<file path="src/rtl/lsio_timer_alarm.sv">
// Alarm stage behind the LSIO ms timer: compares the ms count against a
// programmable compare value and raises a registered level interrupt.
module lsio_timer_alarm #(
   parameter logic [31:0] CMP_RESET    = 32'h0000_0000,
   parameter logic [31:0] PERIOD_RESET = 32'h0000_0000
) (
   input  logic        clk_i,
   input  logic        rst_i,
   input  logic [31:0] time_i,
   input  logic        tick_i,
   input  logic        req_i,
   input  logic        we_i,
   input  logic [3:0]  addr_i,
   input  logic [31:0] wdata_i,
   output logic        ack_o,
   output logic [31:0] rdata_o,
   output logic        irq_o
);

   localparam logic [1:0] ADDR_TIME   = 2'd0;
   localparam logic [1:0] ADDR_CMP    = 2'd1;
   localparam logic [1:0] ADDR_PERIOD = 2'd2;
   localparam logic [1:0] ADDR_CTRL   = 2'd3;

   logic [31:0] cmp_q, cmp_d;
   logic [31:0] period_q, period_d;
   logic        en_q, en_d;
   logic        periodic_q, periodic_d;
   logic        irq_en_q, irq_en_d;
   logic        pend_q, pend_d;
   logic        ovr_q, ovr_d;
   logic        tick_q;
   logic        ack_q;
   logic [31:0] rdata_q, rdata_d;
   logic        irq_q, irq_d;

   logic        wr_cmp, wr_period, wr_ctrl;
   logic        clr_pend, clr_ovr;
   logic        fire;
   logic [31:0] delta;
   logic [31:0] ctrl_view;
   logic [31:0] rd_sel;

   // Next-state evaluation: bus decode, compare, and collision priorities
   always_comb begin
      wr_cmp    = req_i & we_i & (addr_i[3:2] == ADDR_CMP);
      wr_period = req_i & we_i & (addr_i[3:2] == ADDR_PERIOD);
      wr_ctrl   = req_i & we_i & (addr_i[3:2] == ADDR_CTRL);
      clr_pend  = wr_ctrl & wdata_i[8];
      clr_ovr   = wr_ctrl & wdata_i[9];

      // Sign bit of the difference gives a wrap-safe "time has reached CMP"
      delta = time_i - cmp_q;
      fire  = tick_q & en_q & ~delta[31];

      ctrl_view = {22'd0, ovr_q, pend_q, 5'd0, irq_en_q, periodic_q, en_q};

      if (wr_cmp) begin
         cmp_d = wdata_i;
      end else if (fire & periodic_q & (period_q != 32'd0)) begin
         cmp_d = cmp_q + period_q;
      end else begin
         cmp_d = cmp_q;
      end

      if (wr_period) begin
         period_d = wdata_i;
      end else begin
         period_d = period_q;
      end

      if (wr_ctrl) begin
         en_d       = wdata_i[0];
         periodic_d = wdata_i[1];
         irq_en_d   = wdata_i[2];
      end else if (fire & (~periodic_q | (period_q == 32'd0))) begin
         en_d       = 1'b0;
         periodic_d = periodic_q;
         irq_en_d   = irq_en_q;
      end else begin
         en_d       = en_q;
         periodic_d = periodic_q;
         irq_en_d   = irq_en_q;
      end

      if (fire) begin
         pend_d = 1'b1;
      end else if (clr_pend) begin
         pend_d = 1'b0;
      end else begin
         pend_d = pend_q;
      end

      // A fire on top of an uncleared event is an overrun; a same-cycle W1C absorbs it
      if (fire & pend_q & ~clr_pend) begin
         ovr_d = 1'b1;
      end else if (clr_ovr) begin
         ovr_d = 1'b0;
      end else begin
         ovr_d = ovr_q;
      end

      irq_d = pend_d & irq_en_d;

      case (addr_i[3:2])
         ADDR_TIME:   rd_sel = time_i;
         ADDR_CMP:    rd_sel = cmp_q;
         ADDR_PERIOD: rd_sel = period_q;
         ADDR_CTRL:   rd_sel = ctrl_view;
         default:     rd_sel = 32'd0;
      endcase

      if (req_i & ~we_i) begin
         rdata_d = rd_sel;
      end else begin
         rdata_d = 32'd0;
      end
   end

   // State and registered outputs
   always_ff @(posedge clk_i or posedge rst_i) begin
      if (rst_i) begin
         cmp_q      <= CMP_RESET;
         period_q   <= PERIOD_RESET;
         en_q       <= 1'b0;
         periodic_q <= 1'b0;
         irq_en_q   <= 1'b0;
         pend_q     <= 1'b0;
         ovr_q      <= 1'b0;
         tick_q     <= 1'b0;
         ack_q      <= 1'b0;
         rdata_q    <= 32'd0;
         irq_q      <= 1'b0;
      end else begin
         cmp_q      <= cmp_d;
         period_q   <= period_d;
         en_q       <= en_d;
         periodic_q <= periodic_d;
         irq_en_q   <= irq_en_d;
         pend_q     <= pend_d;
         ovr_q      <= ovr_d;
         tick_q     <= tick_i;
         ack_q      <= req_i;
         rdata_q    <= rdata_d;
         irq_q      <= irq_d;
      end
   end

   assign ack_o   = ack_q;
   assign rdata_o = rdata_q;
   assign irq_o   = irq_q;

endmodule

</file>
<file path="config.mk">
export PLATFORM = ihp-sg13g2
export DESIGN_NAME = lsio_timer_alarm
export DESIGN_NICKNAME = d
export VERILOG_FILES = /design/src/rtl/lsio_timer_alarm.sv
export SDC_FILE = /design/constraint.sdc
export NUM_CORES = 1
export LEC_CHECK = 0
export CORE_ASPECT_RATIO = 0.8
export CORE_MARGIN = 20
export CORE_UTILIZATION = 60
export CTS_CLUSTER_DIAMETER = 50
export DETAILED_ROUTE_END_ITERATION = 16
export DONT_BUFFER_PORTS = 1
export GPL_TIMING_DRIVEN = 0
export PLACE_DENSITY_LB_ADDON = 0.2
export SLEW_MARGIN = 30
export SYNTH_ARGS = -nofsm -noshare
export SYNTH_HDL_FRONTEND = slang
export SYNTH_SLANG_ARGS = --single-unit
</file>
<file path="constraint.sdc">
create_clock -name clk_i -period 2.61 [get_ports clk_i]
set_clock_uncertainty 0.1 [all_clocks]
set_input_delay 0 -clock clk_i [delete_from_list [all_inputs] [get_ports clk_i]]
set_output_delay 0 -clock clk_i [all_outputs]
set_load 0.01 [all_outputs]
</file>
**Yosys cells after proc, flatten, opt, wreduce, memory -nomap -nowiden**

Index checks and enable logic that the tools add are counted.

- Bitwise gates (word level): 20
- Reduce and logical (&&, ||, !) cells: 6
- Eq/ne operators: 3
- Add/subtract/negate cells: 2
- Mux-type cells: 11

Operators with widths:

| cell | number |
|---|---|
| $pmux W32 S4 | 1 |
| $mux W32 | 3 |
| $add A32 B32 Y32 | 1 |
| $logic_not A32 Y1 | 1 |
| $reduce_bool A32 Y1 | 1 |
| $sub A32 B32 Y32 | 1 |
| $and A1 B1 Y1 | 15 |
| $mux W1 | 7 |
| $reduce_bool A2 Y1 | 3 |
| $eq A2 B2 Y1 const B | 2 |
| $not A1 Y1 | 4 |
| $eq A2 B1 Y1 const B | 1 |
| $logic_not A2 Y1 | 1 |
| $or A1 B1 Y1 | 1 |

- Bits of input ports: 73
- Logic and storage cells: 53
- Register bits after elaboration: 104
- Output and inout port bits: 34

**Depth between registers and ports, before layout**

Gate-level depths: netlist (run 1).

- Word-level depth: 7
- Gate-level depth with buffers: 17
- Mapped depth without buffers: 14

**Worst setup path before layout (run 1)**

No wires, ideal clock.

- Path type: register -> register
- Start point: reg period_q[1]
- End point: reg cmp_q[31]
- Buffers on the path: 2
- Data required time: 2.394 ns
- Path slack: 0.224 ns
- Arrival time: 2.170 ns
- Period minus slack after synthesis: 2.386 ns
- Setup time: 0.116 ns
- Stages on the path, launching flop included: 17
- Path through: dfrbpq_1 buf_8 a22oi_1 or3_1 a221oi_1 buf_4 a221oi_1 nand4_1 nand4_1 nand4_1 a221oi_1 a221oi_1 nor2_2 a221oi_1 or4_1 a22oi_1 or3_1

- Longest elaborated chain between the ends: 3
- Elaborated cells between the ends (all ways): 6
- Classes of those cells: add/sub: 1; mux: 2; bitwise: 1; reduce/logical: 2

Ends and longest elaborated chain:

| what | RTL line | source |
|---|---|---|
| from (decl) | 26 | `logic [31:0] period_q, period_d;` |
| from (signal assigned) | 136 | `period_q <= period_d;` |
| $add A32 B32 Y32 or $reduce_bool A32 Y1 (tied branches) | 61, 60 |  |
| $mux W32 or $and A1 B1 Y1 (tied branches) | 60 | `end else if (fire & periodic_q & (period_q != 32'd0)) begin` |
| $mux W32 or $reduce_bool A2 Y1 (tied branches) | -- |  |
| to (signal assigned) | 135 | `cmp_q <= cmp_d;` |
| to (decl) | 25 | `logic [31:0] cmp_q, cmp_d;` |

Several ways; a longest one is shown, not always the timed one. The select of a mux whose other input is x is not followed.
A chain may end at the register's enable or synchronous reset.

**Worst setup path after layout (run 1)**

- Start point: reg period_q[3]
- End point: reg cmp_q[29]

The elaborated chain is that of the path after synthesis.

==> results.yml, run 1 <==
floorplan:
  tapCellCount: 0
  core_mm2: 0.02122
  dieArea_mm2: 0.03539
  initial_core_util_pct: 61.87
  die_w_um: 205.4
  die_h_um: 172.3
  rows: 34
  pin_count: 107
cts:
  htreeDepth: 4
  clock_latency_ns: 0.30
  cts_tree: "done"
  cts_buffers: 17
  clockBufferDepth: 2
  path_clk_slew_ns: 0.03
  cts_root_buffer: "buf_8"
  clock-sinks: 104
cells_and_area:
  area_growth_pct: 20.44
  nets: 1136
  drive_gt1_share_pct: 7.297
  fin_area_mm2: 0.01581
  diodes: 0
  layout.cells.non_filler: 1069
  fillCellCount: 937
global_route:
  antenna_found_initial: 0
  grt_usage_pct: 13.25
  grt_max_degree: 17
  first_global_vias: 6986
  grt_overflow: 0
  grt_first_pass_wirelength_um: 52060
power:
  power_density_mw_per_mm2: 457.2
  ir_drop_v: 0.006052
  p_leak_nw: 458.5
sta:
  finalHoldViolations: 0
  drv_slew: 0
  max-slew-margin-rel_pct: 86.21
  period_share_pct: 106.0
  min_period_ns: 2.766
  worst_pin_slew_ns: 0.3458
  worst_slack_ns: -0.1557
  setup_violations: 7
  fmax_ghz: 0.3616
  rsz0062_at_grt: "true"
  drv_fanout: 1
synth:
  synth_area_leader_cell: "dfrbpq_1"
  yosysTopAreaCellShare_pct: 38.81
  syn_nets: 962
  syn_area_per_cell_um2: 14.77
  synth.most_common_cell: "nor2_1"
  synth_area_mm2: 0.01313
  yosysWarnings: 1
  synth_seq_cells: 104
  syn_inst: 889
  synthTopCellsByCount: "nor2_1, dfrbpq_1, o21ai_1"
  synthDistinctLibCells: 36
  ys_seq_area_share_pct: 38.81
  ys.flop_type: "dfrbpq_1"
  synth.area.top_cells: "dfrbpq_1, nor2_1, mux2_1, o21ai_1, xnor2_1"
place:
  dp_cells: 948
  dp_hpwl_um: 25820
  numPortBuffers: 0
  place_area_mm2: 0.01356
  globalplace.congestion: 0.5292
setup_path:
  regToRegSetupSlack_ns: -0.16
  crit_fanout: 8
  reg2reg_to: "cmp_q[29]"
  slowest_delay_ns: 0.25
  crit_required_ns: 2.69
  startpoint_type: "flop"
  critPathKind: "reg -> reg"
  critPathCaptureType: "flop"
  crit_chain: "buf_8 -> buf_2 -> nand2_1 -> and3_1 -> a221oi_1 -> buf_4 -> a221oi_1 -> nand4_1 -> buf_2 -> nand4_1 -> nand4_1 -> buf_2 -> a221oi_1 -> buf_2 -> a221oi_1 -> buf_1 -> o21ai_1 -> a21oi_1 -> nor3_2 -> xnor2_1 -> o21ai_1"
  cpMaxStageDelayCell: "a221oi_1"
  worstPathArrival_ns: 2.84
  reg2regPathDepth: 21
  r2r_start: "period_q[3]"
run_status:
  outcome: "complete, but fails checks"
  violations: "max-fanout violations, negative setup slack"
route:
  drtAntennaViolNets: 0
  vias: 7385
  detail_route.first_pass.iterations: 4
  via_per_inst: 6.908
  drt-initial-drc-count: 753
  wl_per_cell_um: 32.82
  drc: 0
  wl_um: 35090
hold_path:
  hp-class: "in -> async"
job:
  max_cap_viol_count: 0
per-stage QoR:
step	worst slack (ns)	total power, W	util, %	setup TNS (ns)	hold WS, ns
after global placement	-0.2833	0.005214	61.87	-8.150	-0.06749
after CTS	0.0002955	0.006976	73.50	0	0.01691
after global routing	-0.2715	0.007529	74.51	-1.611	0.05457
final	-0.1557	0.007230	74.51	-0.6511	0.04593
after floorplan	0.2244	0.004827	-	0	-0.06777
after detailed placement	-0.4236	0.005389	63.89	-3.948	-0.06753
repair_timing:
| action | 4_1_cts | 5_1_grt |
|---|---|---|
| hold buffers | 68 | 0 |
| endpoints found under the hold margin | 104 | 0 |
| setup buffers | 13 | 18 |
| pin swaps | 13 | 20 |
| setup endpoints to repair | 25 | 27 |
| gates resized for setup | 11 | 22 |
critical path: cells and delay by family, from the launching register on:
kind	cells	cell delay, ns
buffers and inverters	7	0.76
AO/OA/AOI/OAI	7	0.85
AND/OR/NAND/NOR	6	0.62
XOR/XNOR	1	0.12
flip-flops	1	0.19
where the power goes:
group	switching, W	total [W]	internal, W
clock network	0.000500	0.00143	0.000927
logic	0.00164	0.00297	0.00133
registers	0.000146	0.00284	0.00269
cell usage in the layout (no fill, tap or decap), types with 17 or more instances in the layout:
cell type,count
buf_1,139
nor2_1,113
dfrbpq_1,102
o21ai_1,87
nand2_1,79
dlygate4sd3_1,68
xnor2_1,53
inv_1,47
mux2_1,45
a22oi_1,38
a21oi_1,34
xor2_1,23
nand2b_1,22
buf_8,17
nor2b_1,17
nand4_1,17
a221oi_1,17
layer usage:
layer	GRT usage (%)	share of wire [%]	up-vias	wire length [um]
Metal5	0	0.26	-	90
Metal4	0.5216	8.0	15	2814
Metal3	22.02	47	495	16440
Metal2	31.73	45	3421	15740
Metal1	-	-	3454	-
flip-flops by register name (all words and copies together) (netlist names):
register    cells
ack_o           1
irq_o           1
cmp_q          32
irq_en_q        1
rdata_o        32
tick_q          1
periodic_q      1
period_q       32
ovr_q           1
pend_q          1
en_q            1
final cells by class:
| cell class | count | area, um^2 | area share (%) |
|---|---|---|---|
| clock buffers | 17 | 749.3 | 4.739 |
| flip-flops and latches | 104 | 5098 | 32.24 |
| inverters | 42 | 234.1 | 1.480 |
| repair buffers | 158 | 1867 | 11.81 |
| clock inverters | 8 | 43.55 | 0.2754 |
| multi-input cells | 652 | 6933 | 43.84 |
| plain buffers | 88 | 887.2 | 5.611 |
how the worst max path moves through the flow:
| stage | start | end | cells after the start |
|---|---|---|---|
| after floorplan | period_q[1] | cmp_q[31] | 16 |
| after global placement | period_q[1] | cmp_q[31] | 16 |
| after detailed placement | period_q[3] | cmp_q[31] | 17 |
| after CTS | cmp_q[1] | cmp_q[31] | 17 |
| after global routing | period_q[1] | cmp_q[25] | 21 |
| final | period_q[3] | cmp_q[29] | 21 |
cells by family after synthesis:
| family | after synthesis | share of synthesized area (%) |
|---|---|---|
| compound gates | 190 | 14.63 |
| simple gates | 335 | 21.56 |
| mux | 51 | 7.823 |
| buf+inv | 133 | 8.777 |
| xor+xnor | 76 | 8.403 |
| flops | 104 | 38.81 |
(Power assumes the default switching activity.)
==> inputs of run 2 (changes only) <==
--- a/config.mk
+++ b/config.mk
@@ -13,6 +13,7 @@
 export DONT_BUFFER_PORTS = 1
 export GPL_TIMING_DRIVEN = 0
 export PLACE_DENSITY_LB_ADDON = 0.2
+export SETUP_SLACK_MARGIN = 0.2
 export SLEW_MARGIN = 30
 export SYNTH_ARGS = -nofsm -noshare
 export SYNTH_HDL_FRONTEND = slang
==> run 2 against run 1 <==
The run still ends with max-fanout violations, negative setup slack unresolved. Count of clock-buffer cells in the layout is the same. Register-to-register slack lost 0.03 ns. Worst hold slack lost 0.015 ns. Core utilization grew 2.5 points. Wire length grew 2.0%. Clock power is essentially flat. Critical path type unchanged. Highest routed layer unchanged.
==> results.yml, run 2 (synthesis gave the netlist of run 1 again) <==
run_status:
  outcome: "complete, but fails checks"
  violations: "max-fanout violations, negative setup slack"
power:
  power_frac_seq_pct: 38.1
  power_density_mw_per_mm2: 452.4
  p_clk_share_pct: 19.3
  power.switching_w: 0.002364
  ir_drop_v: 0.007133
  power_frac_comb_pct: 42.6
  p_int_w: 0.005028
  p_leak_nw: 440.6
  p_sw_share_pct: 31.98
cells_and_area:
  utilization_pct: 77.00
  final_cell_mix: "buf_1, dfrbpq_1, o21ai_1, nor2_1, nand2_1"
  layout.cells.non_filler: 1088
  diodes: 0
  nets: 1155
  multiInputGateArea_mm2: 0.007063
  fillCellCount: 881
  regArea_mm2: 0.005098
  drive_gt1_share_pct: 10.94
  final_common_cell: "buf_1"
  area_growth_pct: 24.46
sta:
  tns_ns: -0.7959
  setup_violations: 7
  rsz0062_at_grt: "true"
  worst_slack_ns: -0.1836
  finalHoldViolations: 0
  worst_pin_slew_ns: 0.3432
  period_share_pct: 107.0
  fmax_ghz: 0.3580
  drv_slew: 0
  min_period_ns: 2.794
  drv_fanout: 1
  max-slew-margin-rel_pct: 86.31
route:
  drtAntennaViolNets: 0
  wl_metal4_um: 3272
  wl_um: 35800
  detail_route.first_pass.iterations: 5
  wl_per_cell_um: 32.91
  vias: 7494
  wl_metal3_um: 16630
  drc: 0
  via_per_inst: 6.888
  drt-initial-drc-count: 748
  wl_metal2_um: 15790
floorplan:
  tapCellCount: 0
  initial_core_util_pct: 61.87
  dieArea_mm2: 0.03539
  core_mm2: 0.02122
  rows: 34
  die_w_um: 205.4
  pin_count: 107
  die_h_um: 172.3
setup_path:
  slowest_delay_ns: 0.19
  critPathKind: "reg -> reg"
  crit_fanout: 5
  cpMaxStageDelayCell: "dfrbpq_1"
  crit_required_ns: 2.68
  worstPathArrival_ns: 2.86
  startpoint: "period_q[1]"
  crit_chain: "buf_8 -> a22oi_1 -> or3_1 -> a221oi_1 -> buf_4 -> a221oi_1 -> buf_1 -> a21oi_2 -> nand4_1 -> nand4_1 -> buf_2 -> buf_1 -> buf_2 -> a21oi_2 -> o21ai_1 -> buf_2 -> a21oi_2 -> o21ai_1 -> a21o_1 -> xor2_1 -> a21oi_1"
  reg2regPathDepth: 21
  startpoint_type: "flop"
  critPathCaptureType: "flop"
  r2r_start: "period_q[1]"
cts:
  cts_tree: "done"
  htreeDepth: 4
  clock-sinks: 104
  cts_root_buffer: "buf_8"
  clockBufferDepth: 2
  path_clk_slew_ns: 0.03
  clock_latency_ns: 0.30
  cts_buffers: 17
global_route:
  grt_usage_pct: 13.33
  grt_overflow: 0
  grt_first_pass_wirelength_um: 52450
  antenna_found_initial: 0
  grt_max_degree: 17
  first_global_vias: 7055
place:
  dp_hpwl_um: 25820
  globalplace.congestion: 0.5292
  numPortBuffers: 0
  dp_cells: 948
hold_path:
  hp-class: "in -> async"
job:
  max_cap_viol_count: 0
[run 2: cell types whose count changed in the layout (fill, tap and decap cells not counted), moves of 4 or more]
cell,previous run,this run
nor2_2,6,33
buf_1,139,150
a21oi_1,34,30
a21oi_2,4,8
buf_16,16,23
nor2_1,113,86
[run 2: final timing paths]
kind | end | slack, ns
setup / recovery | cmp_q[25] | -0.18
hold / removal | rdata_o[20] | 0.03
setup reg to reg | cmp_q[25] | -0.18
hold reg to reg | irq_en_q | 0.24
max in group asynchronous | period_q[17] | 1.56
min in group clk_i | rdata_o[4] | 0.07
[run 2: power by group through the flow]
stage	Clock [W]	Sequential (W)	Combinational [W]
floorplan	0	0.00280	0.00203
global placement	0	0.00283	0.00238
detailed placement	0	0.00283	0.00256
CTS	0.00144	0.00281	0.00278
global route	0.00149	0.00284	0.00337
finish	0.00143	0.00282	0.00315
[run 2: critical path: cells and delay by family, from the launching register on]
family	cells	cell delay, ns
and+or+nand+nor	3	0.39
DFF	1	0.19
buffers and inverters	7	0.72
AOI/OAI and AO/OA	10	1.11
xor gates and xnor gates	1	0.13
[run 2: layout make-up]
type                       instances  area share (%)
multi-input combinational        652           43.23
inverter                          42           1.432
clock inverter                     8          0.2665
sequential                       104           31.20
clock buffer                      17           4.586
buffer                            91           6.462
timing repair buffer             174           12.82
[run 2: routing by layer]
metal,vias up,GRT usage (%),share of wire (%)
Metal1,3496,-,-
Metal2,3428,31.96,44
Metal3,544,22.09,46
Metal4,26,0.5738,9.1
Metal5,-,0,0.32
[run 2: timing repair]
item	in CTS	in global routing
pin swaps	24	47
resized for setup	31	52
setup buffers	20	27
endpoints found under the setup margin	31	34
hold endpoints to repair	104	0
hold buffers	68	0
[run 2: stage by stage]
stage	hold slack (ns)	total power [W]	setup WS, ns	cell area (um^2)
after floorplan	-0.06777	0.004827	0.2244	13130
after global placement	-0.06749	0.005214	-0.2833	13130
after detailed placement	-0.06753	0.005389	-0.4236	13560
after CTS	0.01691	0.007032	0.04942	15740
after global routing	0.05458	0.007695	-0.3361	16340
final	0.03089	0.007392	-0.1836	16340
